File: config.mk
export PLATFORM = ihp-sg13g2
export DESIGN_NAME = input_conditioner
export DESIGN_NICKNAME = d
export VERILOG_FILES = /design/src/rtl/cond_pkg.sv /design/src/rtl/sync_chain.sv /design/src/rtl/input_conditioner.sv
export SDC_FILE = /design/constraint.sdc
export NUM_CORES = 1
export LEC_CHECK = 0
export BUFFER_PORTS_ARGS = -buffer_cell sg13g2_buf_4
export CAP_MARGIN = 5
export CORE_MARGIN = 24
export CORE_UTILIZATION = 50
export DETAILED_ROUTE_END_ITERATION = 8
export PLACE_DENSITY = 0.76
export SETUP_SLACK_MARGIN = 0.15
export SLEW_MARGIN = 20
export SYNTH_ARGS = -nofsm -noshare
export SYNTH_HDL_FRONTEND = slang
export SYNTH_SLANG_ARGS = --single-unit
File: constraint.sdc
create_clock -name clk -period 0.8 [get_ports clk]
set_input_delay 0 -clock clk [delete_from_list [all_inputs] [get_ports clk]]
set_output_delay 0 -clock clk [all_outputs]
set_load 0.01 [all_outputs]
File: src/rtl/cond_pkg.sv
// Shared constants and helpers for the input conditioner.
// Parameter-legality checks and counter sizing are based on these.
package cond_pkg;

    localparam int MIN_SYNC_STAGES = 2;

    // The counter only has to reach DEBOUNCE_CYCLES-1.
    // Sizing it for DEBOUNCE_CYCLES keeps the width at least 1 bit.
    function automatic int cnt_width(input int debounce_cycles);
        return $clog2(debounce_cycles + 1);
    endfunction

endpackage

File: src/rtl/sync_chain.sv
// Single-bit multi-flop synchronizer with asynchronous reset.
// There is no logic between the flops, so the tools can place them together as a resolver chain.
module sync_chain
    import cond_pkg::*;
#(
    parameter int   SYNC_STAGES = 2,
    parameter logic RESET_LEVEL = 1'b0
) (
    input  logic clk,
    input  logic rst,
    input  logic din,
    output logic dout
);

    (* ASYNC_REG = "TRUE" *) logic [SYNC_STAGES-1:0] s;

    // NOTE: sequential state uses non-blocking (<=) so every flop samples pre-edge values.
    always_ff @(posedge clk or posedge rst) begin
        if (rst) s <= {SYNC_STAGES{RESET_LEVEL}};
        else     s <= {s[SYNC_STAGES-2:0], din};
    end

    assign dout = s[SYNC_STAGES-1];

endmodule

File: src/rtl/input_conditioner.sv
// Multi-channel input conditioner: a synchronizer followed by a consecutive-sample debounce stage.
// Outputs a registered stable level plus single-cycle rise and fall pulses.
module input_conditioner
    import cond_pkg::*;
#(
    parameter int   CHANNELS        = 4,
    parameter int   SYNC_STAGES     = 2,
    parameter int   DEBOUNCE_CYCLES = 16,
    parameter logic RESET_LEVEL     = 1'b0
) (
    input  logic                clk,
    input  logic                rst,
    input  logic [CHANNELS-1:0] din,
    output logic [CHANNELS-1:0] level,
    output logic [CHANNELS-1:0] rise,
    output logic [CHANNELS-1:0] fall
);

    localparam int             CW       = cnt_width(DEBOUNCE_CYCLES);
    localparam logic [CW-1:0] CNT_LAST = CW'(DEBOUNCE_CYCLES - 1);

    if (SYNC_STAGES < MIN_SYNC_STAGES) begin : g_bad_sync
        $error("input_conditioner: SYNC_STAGES must be >= %0d", MIN_SYNC_STAGES);
    end
    if (DEBOUNCE_CYCLES < 1) begin : g_bad_debounce
        $error("input_conditioner: DEBOUNCE_CYCLES must be >= 1");
    end

    for (genvar i = 0; i < CHANNELS; i++) begin : g_ch
        logic          sample;
        logic [CW-1:0] cnt;
        logic          level_q;
        logic          rise_q;
        logic          fall_q;

        sync_chain #(
            .SYNC_STAGES (SYNC_STAGES),
            .RESET_LEVEL (RESET_LEVEL)
        ) u_sync (
            .clk  (clk),
            .rst  (rst),
            .din  (din[i]),
            .dout (sample)
        );

        // NOTE: reset clears every state bit, so an in-flight count is dropped and cannot produce a pulse.
        always_ff @(posedge clk or posedge rst) begin
            if (rst) begin
                cnt     <= '0;
                level_q <= RESET_LEVEL;
                rise_q  <= 1'b0;
                fall_q  <= 1'b0;
            end else begin
                rise_q <= 1'b0;
                fall_q <= 1'b0;
                if (sample == level_q) begin
                    cnt <= '0;
                end else if (cnt != CNT_LAST) begin
                    cnt <= cnt + CW'(1);
                end else begin
                    level_q <= sample;
                    rise_q  <= sample;
                    fall_q  <= ~sample;
                    cnt     <= '0;
                end
            end
        end

        assign level[i] = level_q;
        assign rise[i]  = rise_q;
        assign fall[i]  = fall_q;
    end

endmodule

==> results of run 1 <==
[final timing paths]
check / startpoint / to / slack, ps / cells after the start
min in group clk: g_ch[0].u_sync.s[0] / g_ch[0].u_sync.s[1] / 190 / 0
worst min register to register: g_ch[0].u_sync.s[0] / g_ch[0].u_sync.s[1] / 190 / 0
max in group asynchronous: rst / g_ch[3].cnt[4] / 500 / 4
worst max register to register: g_ch[0].cnt[0] / g_ch[0].cnt[4] / 20 / 5
worst max-delay path: g_ch[0].cnt[0] / g_ch[0].cnt[4] / 20 / 5
worst min-delay path: rst / g_ch[0].u_sync.s[1] / 30 / 2
[Yosys cell counts (4+ instances only)]
master / n
sg13g2_xnor2_1: 8
sg13g2_mux2_1: 4
sg13g2_xor2_1: 8
sg13g2_and3_1: 4
sg13g2_nor2_1: 17
sg13g2_nand2_1: 5
sg13g2_nor2_2: 4
sg13g2_inv_1: 5
sg13g2_nand3_1: 4
sg13g2_buf_1: 12
sg13g2_dfrbpq_1: 40
sg13g2_nor4_1: 4
sg13g2_nand4_1: 4
[sequential cells by signal, indices dropped and copies added (netlist names)]
register and flops:
g_ch.cnt 20, g_ch.rise_q 4, g_ch.u_sync.s 8, g_ch.level_q 4, g_ch.fall_q 4
[area by class of cell]
cell class / instances / area share (%)
flip-flops and latches: 40 / 53.89
multi-input cells: 68 / 21.42
repair buffers: 55 / 19.22
clock buffers: 15 / 4.694
inverters: 5 / 0.7824
[repair_timing]
item,in CTS,in global routing
gates resized for setup,9,30
hold buffers,4,0
setup endpoints to repair,20,31
setup buffers,15,9
hold endpoints to repair,4,0
pin swaps,14,16
[power groups by stage]
| stage | sequential, W | combinational, W | clock [W] |
|---|---|---|---|
| 6_report | 0.00281 | 0.000220 | 0.000941 |
| 2_1_floorplan | 0.00284 | 0.0000656 | 0 |
| 3_5_place_dp | 0.00285 | 0.000111 | 0 |
| 5_1_grt | 0.00281 | 0.000240 | 0.00105 |
| 3_3_place_gp | 0.00284 | 0.000105 | 0 |
| 4_1_cts | 0.00280 | 0.000171 | 0.000969 |
[cells by family (layout without fill, tap and decap cells)]
group / after synthesis / in the layout / share of synthesized area, %
flops: 40 / 40 / 69.72
buf+inv: 17 / 75 / 4.067
xor+xnor: 16 / 16 / 8.263
simple gates: 48 / 48 / 15.36
mux: 4 / 4 / 2.582
[per-layer routing]
layer	up-vias	part of all wire, %	GRT usage [%]
Metal1	545	-	-
Metal2	432	63	10.67
Metal3	3	36	5.553
Metal4	0	0.17	0
Metal5	-	0	0
[metrics by stage]
stage,hold slack (ps),cells,setup slack (ps),cell area [sq um],setup TNS (ps)
final,32.18,183,15.03,3710,0
after global placement,91.90,140,38.32,3086,0
after floorplan,32.23,125,69.22,2834,0
after detailed placement,92.52,140,12.40,3086,0
after CTS,32.26,174,60.13,3493,0
after global routing,21.05,183,-14.50,3710,-18.46
[worst max-delay path, stage by stage, from the launching register on]
cell and delay (ps):
sg13g2_dfrbpq_2 190, sg13g2_nand4_1 130, sg13g2_buf_2 120, sg13g2_buf_1 80, sg13g2_nor2b_2 80, sg13g2_and2_1 80
==> impl_summary.md, run 1 <==
Critical path
STA puts the critical path data required time at 920 ps. Along the worst path, the maximum fanout reaches 3. The worst setup path is captured at a register. The worst setup path is of the register to register kind. The data arrival time at the worst-slack endpoint is 900 ps. The worst setup path is launched from a register.

Route
The total wirelength of the detailed-routed design is 4.144 mm. In this run the remaining antenna-violating nets after routing total 0. The final routed wire length divided by cell count is 22.64 microns. Wire segments on Metal3 add up to 1.511 mm in the final route. In the routed layout, each cell is associated on average with a via count of 5.355. The detailed router finished its first iteration with 43 violations. For this run, design rule violations remaining after detail routing come to 0.

The first-pass detailed-route iteration total is 4. The via count of the routed design is 980. Detailed routing placed a total of 7 microns of wire on Metal4. The detailed router put a total of 2.624 mm of wire on Metal2.

Pwr
The share of total power dissipated in sequential elements is 70.8%. The internal portion of total power is 0.003403 W. The worst-case IR drop observed on VDD is 5238 uV. The clock share of power is 23.7%. After layout, the design draws a total of 0.003970 W. The switching part of the total power is 14.28%. Per report_power, the combinational group accounts for 5.5% of the total. The cell leakage power is 137.0 nW. The total power per unit cell area is 1070 mW/mm^2. The power spent charging and discharging nets is 0.0005669 W.

Timing
The worst clock skew is 3.671 ps. In this run the tightest slew margin relative to its limit is 92.69%. Setup repair after global routing could not meet its margin everywhere. The number of pins with negative max-slew slack in the final report is 0. The number of endpoints with negative hold slack in the final report is 0. Derived from the worst setup path, the maximum achievable clock frequency is 1274 MHz.

At the pin with the least slew margin, the transition time is 183.2 ps. After layout, the worst path uses 98.12% of the clock period. The final critical delay including setup and external delays is 785.0 ps. The setup violation total in the final timing report is 0. The number of max-fanout violations in the final report is 0.

Run
The tool flagged a number of max-cap violations equal to 0.

Floorplanning
The full die area is 0.01512 sq mm. The floorplan step defined a core boundary enclosing 0.005378 sq mm. The design received a total of 0 well taps at floorplan. In this run the core area contains 19 standard-cell rows. From bottom edge to top edge, the die measures 123.0 microns. The horizontal extent of the die is 123.0 microns.

The initial utilization of the core area, before any placement, comes to 52.26%. The number of top-level pins is 18.

Synthesis
The synthesized netlist occupies a cell area of 0.002811 sq mm. In the synthesized netlist, the number of instances is 125. The most frequently used flop master after synthesis is sg13g2_dfrbpq_1. After synthesis, the largest area contributor takes up 69.72% of total cell area. The count of state elements after synthesis is 40. The synthesized netlist net count is 131. The count of unique library cells instantiated by Yosys is 15.

The cell type with the highest aggregate area in the netlist is sg13g2_dfrbpq_1. The synthesis warning total is 1. A synthesized cell averages 22.48 sq um. By area the synthesized netlist is led by sg13g2_dfrbpq_1 70%, sg13g2_nor2_1 4.4%, sg13g2_xnor2_1 4.1%. The portion of the post-synthesis area used by sequential elements is 69.72%.

GRT
The maximum number of pins on one net before global-route repair is 9. The number of antenna violations at the first check in global routing is 0. The first-pass GRT wire length is 6.379 mm. The via count of the first global-routing pass is 1,021. The overall track demand over capacity in global routing is 3.899%. After global routing the overflow that remains totals 0.

Final layout
In the final layout, the multi-input gates occupy 794.7 sq um. The library cell used most frequently in the layout, excluding fill and tap cells, is sg13g2_buf_4. The area added between synthesis and finish is 32.02%.

After filler insertion, the fill cell instance count of the layout stands at 220. The area taken by flip-flops and latches is 0.001999 sq mm. The net count of the finished layout is 185.

The repair_antennas step left the layout with diodes totalling 0. The library cells used most frequently in the layout, excluding fill and tap cells, are 26 x sg13g2_buf_4, 22 x sg13g2_dfrbpq_2, 19 x sg13g2_buf_1, 18 x sg13g2_dfrbpq_1, 14 x sg13g2_nor2_1. Of the cells placed in the final design, the portion with a size suffix greater than 1 is 45.90%. The utilization of the core after routing is 68.99%.

Placed design
The total half-perimeter wirelength after legalization and detailed placement is 2.602 mm. The global placer's final weighted congestion is 0.4857. The number of buffer cells added on primary ports is 17.

CTS
The clock reaches the later pin of the worst-skew pair after 220 ps. The clock passes through at most 2 buffers. The maximum level of the CTS H-tree is 3. The number of buffers inserted during clock tree synthesis is 9.

The clock input transition at the sequential cells of the worst setup and hold paths is 50 ps. Counting every sink on the clock net gives 40. TritonCTS built the clock tree. The cell sitting at the root of the clock tree is a sg13g2_buf_4.

Outcome
The flow ran to the end, and the final reports show no timing, DRC or antenna violations.

Worst hold path
The type of the worst min-delay path is input port to asynchronous set/reset pin.
Note: power is estimated with default switching activity, not from simulation.
==> run 2: changes to the inputs <==
--- a/config.mk
+++ b/config.mk
@@ -7,10 +7,11 @@
 export LEC_CHECK = 0
 export BUFFER_PORTS_ARGS = -buffer_cell sg13g2_buf_4
 export CAP_MARGIN = 5
-export CORE_MARGIN = 24
-export CORE_UTILIZATION = 50
+export CORE_MARGIN = 25
+export CORE_UTILIZATION = 45
+export CTS_CLUSTER_SIZE = 8
 export DETAILED_ROUTE_END_ITERATION = 8
-export PLACE_DENSITY = 0.76
+export PLACE_DENSITY = 0.69
 export SETUP_SLACK_MARGIN = 0.15
 export SLEW_MARGIN = 20
 export SYNTH_ARGS = -nofsm -noshare
==> impl_summary.md, run 2 (synthesis gave the netlist of run 1 again) <==
Outcome
The run finished with clean final reports.

Final layout
The final design area excluding fillers is 0.003689 sq mm. Summing all multi-input logic gate instances after layout gives 787.5 sq um. The number of antenna repair diodes is 0. The area growth from synthesis to layout is 31.25%. More flip-flops sit in one register than any other, and that register is g_ch.cnt. The layout filler cell count is 295. Leaving out fill and tap cells, the most frequent cell in the layout is sg13g2_buf_4. Once layout is complete, the cells apart from fillers number 184. The post-route netlist has 42.39% of its cells at a drive strength greater than 1.

The largest registers in the layout are g_ch.cnt: 20 flops, g_ch.u_sync.s: 8 flops. The area taken by flip-flops and latches is 0.001999 sq mm. The register with the most flip-flops in the layout has 20 of them. The net total in the final layout is 185. Leaving out fill and tap cells, the most frequent cells in the layout are 26 x sg13g2_buf_4, 24 x sg13g2_buf_1, 22 x sg13g2_dfrbpq_2, 18 x sg13g2_dfrbpq_1, 15 x sg13g2_nor2_1.

GRT
In the global route stage, overall resource usage came out at 3.635%. For this run the aggregate overflow at the end of global routing stands at 0. The via count of the first global-routing pass was 1,010. The maximum number of pins on one net before global-route repair is 9.

The first global-routing pass estimated 6.357 mm of wire. The number of antenna violations at the first check in global routing is 0.

Floorplanning
The die covers 0.01665 sq mm. Once the floorplan was initialized, standard cells occupied 47.52% of the core. The row count is 20. From left edge to right edge, the die measures 129.0 microns. The vertical die dimension is 129.0 microns. The number of top-level pins is 18. The number of tap cells added at floorplan is 0.

After floorplanning, the core was sized to cover 0.005915 sq mm.

Route
The routed via count divided by cell count is 5.261. In the routed design, unresolved DRC markers number 0. For this block, the routed nets add up to 4.153 mm of wire. The first-pass detailed-route iteration total is 4. For this block, the via count after detailed routing is 968.

In this run, the number of DRC markers left after iteration 0 of detailed routing was 35. The detail route stage leaves a number of antenna-violating nets equal to 0. The final routed wire length divided by cell count is 22.57 microns.

Timing
On the final layout, the worst clock skew is 2.138 ps. In this run the tightest slew margin relative to its limit is 91.35%. The number of max-fanout violations in the final report is 0. Setup repair after global routing could not meet its margin everywhere. Dividing the final minimum period by the clock period gives 98.77%. Static timing analysis puts the maximum clock frequency at 1266 MHz. The slew at the pin closest to its max-slew limit is 217.0 ps. The number of pins with negative max-slew slack in the final report is 0. The worst path needs 790.2 ps of the cycle, external delays included. The number of endpoints with negative hold slack in the final report is 0. The setup violation total in the final timing report is 0.

Critical path
The critical path class is register to register. The launching element type of the critical path is a register. Data on the critical path arrives at its endpoint at 900 ps. Data on the critical path is required at its endpoint by 910 ps.

The maximum fanout along the worst path is 3. The critical path capture point type is a register.

Pwr
The clock share of power is 23.9%. The sequential share of power is 70.7%. The internal power of the cells totals 0.003418 W. The power spent charging and discharging nets is 0.0005601 W. Summed over all cells, the static leakage comes to 165.0 nW.

Net switching is 14.08% of the power. IR analysis of the VDD net gives a maximum drop of 16,020 uV. The logic gate share of total power is 5.4%. For this design the ratio of total power to cell area is 1078 mW/mm^2.

Placed design
The total half-perimeter wirelength after legalization and detailed placement is 2.678 mm. The number of buffer cells added on primary ports is 17. The number of placed instances, taps included is 140. The global placer's final weighted congestion is 0.4616.

After detailed placement, the total cell area comes to 0.003068 sq mm.

CTS
At the later pin of the worst-skew pair, clock insertion delay measures 220 ps. The root cell of the clock tree is sg13g2_buf_4. In this run the deepest clock path goes through 2 buffers. Clock tree synthesis inserted a total of 9 buffers. TritonCTS built the clock tree. The maximum level of the CTS H-tree is 3. CTS saw 40 sinks. The clock input transition at the sequential cells of the worst setup and hold paths is 40 ps.

Worst hold path
The worst hold path belongs to the class input port to asynchronous set/reset pin.

Run
The tool flagged a number of max-cap violations equal to 0.
[run 2: cell count changes in the layout (fill, tap and decap cells not counted), sizes merged]
| cell | delta |
|---|---|
| buf | +1 |
[run 2: final cells by class]
class                           count  area share (%)
Inverter                            5          0.7870
Multi-Input combinational cell     68           21.35
Clock buffer                       16           4.919
Timing Repair Buffer               55           18.74
Sequential cell                    40           54.21
[run 2: stage by stage]
stage | total power (W) | setup WS, ps | TNS (ps) | util, % | hold WS (ps)
after global routing | 0.004101 | -26.96 | -35.46 | 62.36 | 12.44
final | 0.003978 | 9.806 | 0 | 62.36 | 22.60
after detailed placement | 0.002949 | 12.91 | 0 | 51.87 | 92.92
after floorplan | 0.002902 | 69.22 | 0 | - | 32.23
after global placement | 0.002940 | 40.45 | 0 | 51.87 | 92.97
after CTS | 0.003922 | 30.86 | 0 | 58.19 | 15.31
[run 2: timing repair]
action	CTS	global route
resized for setup	3	33
endpoints found under the setup margin	17	32
pin swaps	11	16
hold endpoints to repair	4	0
setup buffers	14	10
hold buffers	4	0
[run 2: metal layers]
layer / up-vias / share of wire [%] / global-route usage [%] / wire, microns
Metal4: 0 / 0.17 / 0 / 7
Metal5: - / 0 / 0 / 0
Metal3: 4 / 41 / 5.554 / 1702
Metal2: 423 / 59 / 9.441 / 2443
Metal1: 541 / - / - / -
[run 2: final timing paths]
check	slack, ps	start	end	cells past startpoint
worst max-delay path	10	g_ch[1].cnt[0]	g_ch[1].level_q	3
worst min-delay path	20	rst	g_ch[0].cnt[3]	2
worst max register to register	10	g_ch[1].cnt[0]	g_ch[1].level_q	3
worst min register to register	200	g_ch[1].u_sync.s[0]	g_ch[1].u_sync.s[1]	0
max in group asynchronous	470	rst	g_ch[2].rise_q	4
min in group clk	200	g_ch[1].u_sync.s[0]	g_ch[1].u_sync.s[1]	0
[run 2: worst max-delay path, cell delays in order (launching register included)]
cell	delay [ps]
sg13g2_dfrbpq_2	190
sg13g2_nand4_1	190
sg13g2_nor2_2	120
sg13g2_mux2_1	180
[run 2: power by group through the flow]
stage | registers, W | logic (W) | clock network [W]
6_report | 0.00281 | 0.000215 | 0.000950
5_1_grt | 0.00281 | 0.000236 | 0.00105
3_5_place_dp | 0.00285 | 0.000102 | 0
2_1_floorplan | 0.00284 | 0.0000656 | 0
4_1_cts | 0.00280 | 0.000150 | 0.000973
3_3_place_gp | 0.00284 | 0.0000978 | 0
==> run 3: changes to the inputs <==
--- a/config.mk
+++ b/config.mk
@@ -11,7 +11,7 @@
 export CORE_UTILIZATION = 45
 export CTS_CLUSTER_SIZE = 8
 export DETAILED_ROUTE_END_ITERATION = 8
-export PLACE_DENSITY = 0.69
+export PLACE_DENSITY = 0.67
 export SETUP_SLACK_MARGIN = 0.15
 export SLEW_MARGIN = 20
 export SYNTH_ARGS = -nofsm -noshare
==> constraint.sdc (replaced) <==
create_clock -name clk -period 1 [get_ports clk]
set_input_delay 0.05 -clock clk [delete_from_list [all_inputs] [get_ports clk]]
set_output_delay 0.05 -clock clk [all_outputs]
set_load 0.01 [all_outputs]
==> impl_summary.md, run 3 (synthesis gave the netlist of run 1 again) <==
Final layout
Summing all multi-input logic gate instances after layout gives 736.6 sq um. Leaving out fill and tap cells, the most frequent cell in the layout is sg13g2_dfrbpq_1. The register bank with the most flops is g_ch.cnt. The share of final-layout standard cells stronger than drive strength 1 is 23.08%. Compared with the post-synthesis result, the final layout area differs by 16.40%. In the final layout, the registers with the most flip-flops are g_ch.cnt: 20 flops, g_ch.u_sync.s: 8 flops. Summing all flip-flop and latch instances after layout gives 0.001967 sq mm. 0 antenna diodes ended up in the layout.

The final design area excluding fillers is 0.003271 sq mm. At the end of the flow, the number of nets in the layout was 164. The flip-flop count of the largest register, all copies and words added is 20. The layout filler cell count is 306. The non-filler instance count after layout is 156. In the layout the commonest cells are 36 x sg13g2_dfrbpq_1, 26 x sg13g2_buf_4, 17 x sg13g2_nor2_1, 12 x sg13g2_buf_1.

Route
The first-pass detailed-route iteration total is 4. The detailed router finished its first iteration with 34 violations. The routed layout has 898 vias. After detailed routing, the average wire length per cell comes to 21.84 microns.

After detailed routing, the total wire length is 3.407 mm. Once detail routing completed, the nets flagged for antenna violations numbered 0. Using the TritonRoute via totals, the vias-per-cell ratio works out to 5.756. The total DRC errors in the routed layout is 0.

Floorplanning
The horizontal extent of the die is 129.0 microns. The vertical die dimension is 129.0 microns. The core region is 0.005915 sq mm. The number of tap cells added at floorplan is 0. The floorplan step defined a die boundary enclosing 0.01665 sq mm.

The floorplan has 20 rows. 18 I/O pins were placed. The effective utilization at floorplan is 47.52%.

CTS
The clock input transition at the sequential cells of the worst setup and hold paths is 40 ps. The H-tree generated during clock tree synthesis spans 3 levels. For the worst-skew pair, the clock arrives at the later sink with an insertion delay of 220 ps. Clock tree synthesis inserted a total of 9 buffers. The root cell of the clock tree is sg13g2_buf_4. No sink is reached through more buffers than the 2 on the longest clock path. TritonCTS built the clock tree. CTS saw 40 sinks.

Run
The tool flagged a number of max-cap violations equal to 0.

GRT
The first global-routing pass estimated 5.702 mm of wire. The via count of the first global-routing pass is 948. The maximum number of pins on one net before global-route repair is 9. The number of antenna violations at the first check in global routing is 0. The overall track demand over capacity in global routing is 3.268%. The residual overflow from global routing is 0.

Timing
The share of the clock period used by the worst path after layout is 80.51%. On the final layout, the worst clock skew is 4.935 ps. Headroom to the max-slew limit came out at 90.90%. At the pin with the least slew margin, the transition time is 228.2 ps.

The aggregate negative setup slack is 0 ps. The number of max-fanout violations in the final report was 0. The number of pins with negative max-slew slack in the final report is 0. The number of endpoints with negative hold slack in the final report is 0. Setup violations remaining at the end of the flow were counted as 0.

Timing would allow up to 1242 MHz. The final critical delay including setup and external delays is 805.1 ps. Setup repair after global routing could not meet its margin everywhere.

Critical path
For the worst setup path, the data arrival time is 910 ps. The launching element type of the critical path is a register. The maximum fanout along the worst path is 4.

The critical path class is register to register. STA classifies the critical path endpoint as a register. The critical path required time is 1100 ps.

Worst hold path
The min-delay analysis places its worst path in the category input port to asynchronous set/reset pin.

Pwr
Dividing total power by cell area gives a power density of 915.5 mW/mm^2. In this run the static leakage power is 186.9 nW. Across the VDD grid, the largest voltage drop is 9153 uV.

Placed design
Counting tap cells, the placed design contains a total of 138 instances. The instance area after placement is 0.003030 sq mm. The global placer's final weighted congestion is 0.4607. The count of buffers added on input and output ports is 17.

Detailed placement finished with a half-perimeter wire length of 2.534 mm.

Outcome
The run finished with clean final reports.
run 3: cell types whose count changed in the layout (fill, tap and decap cells not counted), moves of 7 or more:
cell	delta
sg13g2_buf_8	-7
sg13g2_buf_1	-12
sg13g2_dfrbpq_1	+18
sg13g2_dfrbpq_2	-18
sg13g2_buf_2	-9
run 3: final timing paths:
| path | from | end | slack [ps] | cells after the start |
|---|---|---|---|---|
| hold reg to reg | g_ch[3].u_sync.s[0] | g_ch[3].u_sync.s[1] | 200 | 0 |
| max in group asynchronous | rst | g_ch[1].fall_q | 600 | 4 |
| setup reg to reg | g_ch[2].cnt[1] | g_ch[2].level_q | 190 | 3 |
| min in group clk | g_ch[3].u_sync.s[0] | g_ch[3].u_sync.s[1] | 200 | 0 |
| hold / removal | rst | g_ch[3].u_sync.s[1] | 70 | 2 |
| setup / recovery | g_ch[2].cnt[1] | g_ch[2].level_q | 190 | 3 |
run 3: report_power, final:
part / internal [W] / total [W] / switching [W]
combinational: 0.0000460 / 0.0000893 / 0.0000433
sequential: 0.00221 / 0.00225 / 0.0000321
clock: 0.000329 / 0.000659 / 0.000330
run 3: repair_timing:
action                     CTS  global route
setup endpoints to repair    0             7
hold endpoints to repair     4             0
setup buffers                0             5
hold buffers                 4             0
resized for setup            0             4
run 3: worst max-delay path: stages, from the launching register on:
cell and delay, ps:
sg13g2_dfrbpq_1 220, sg13g2_nand4_1 200, sg13g2_nor2_2 100, sg13g2_mux2_1 170
run 3: metrics by stage:
stage                     hold WS, ps  total power [W]  setup slack [ps]  utilization (%)
after floorplan                 82.23         0.002310             246.7                -
after global placement          142.1         0.002340             215.7            51.23
after detailed placement        142.1         0.002346             182.2            51.23
after CTS                       63.55         0.003011             165.4            54.54
after global routing            56.60         0.003089             130.7            55.31
final                           68.92         0.002995             194.9            55.31
run 3: layout make-up:
type,instances,area share [%]
Sequential cell,40,60.12
Clock buffer,9,3.993
Timing Repair Buffer,34,12.48
Multi-Input combinational cell,68,22.52
Inverter,5,0.8874
run 3: layer usage:
layer,part of all wire (%),vias up,global-route usage [%],wire length (microns)
Metal1,-,494,-,-
Metal2,54,396,7.901,1831
Metal3,46,8,5.445,1551
Metal4,0.70,0,0,24
Metal5,0,-,0,0
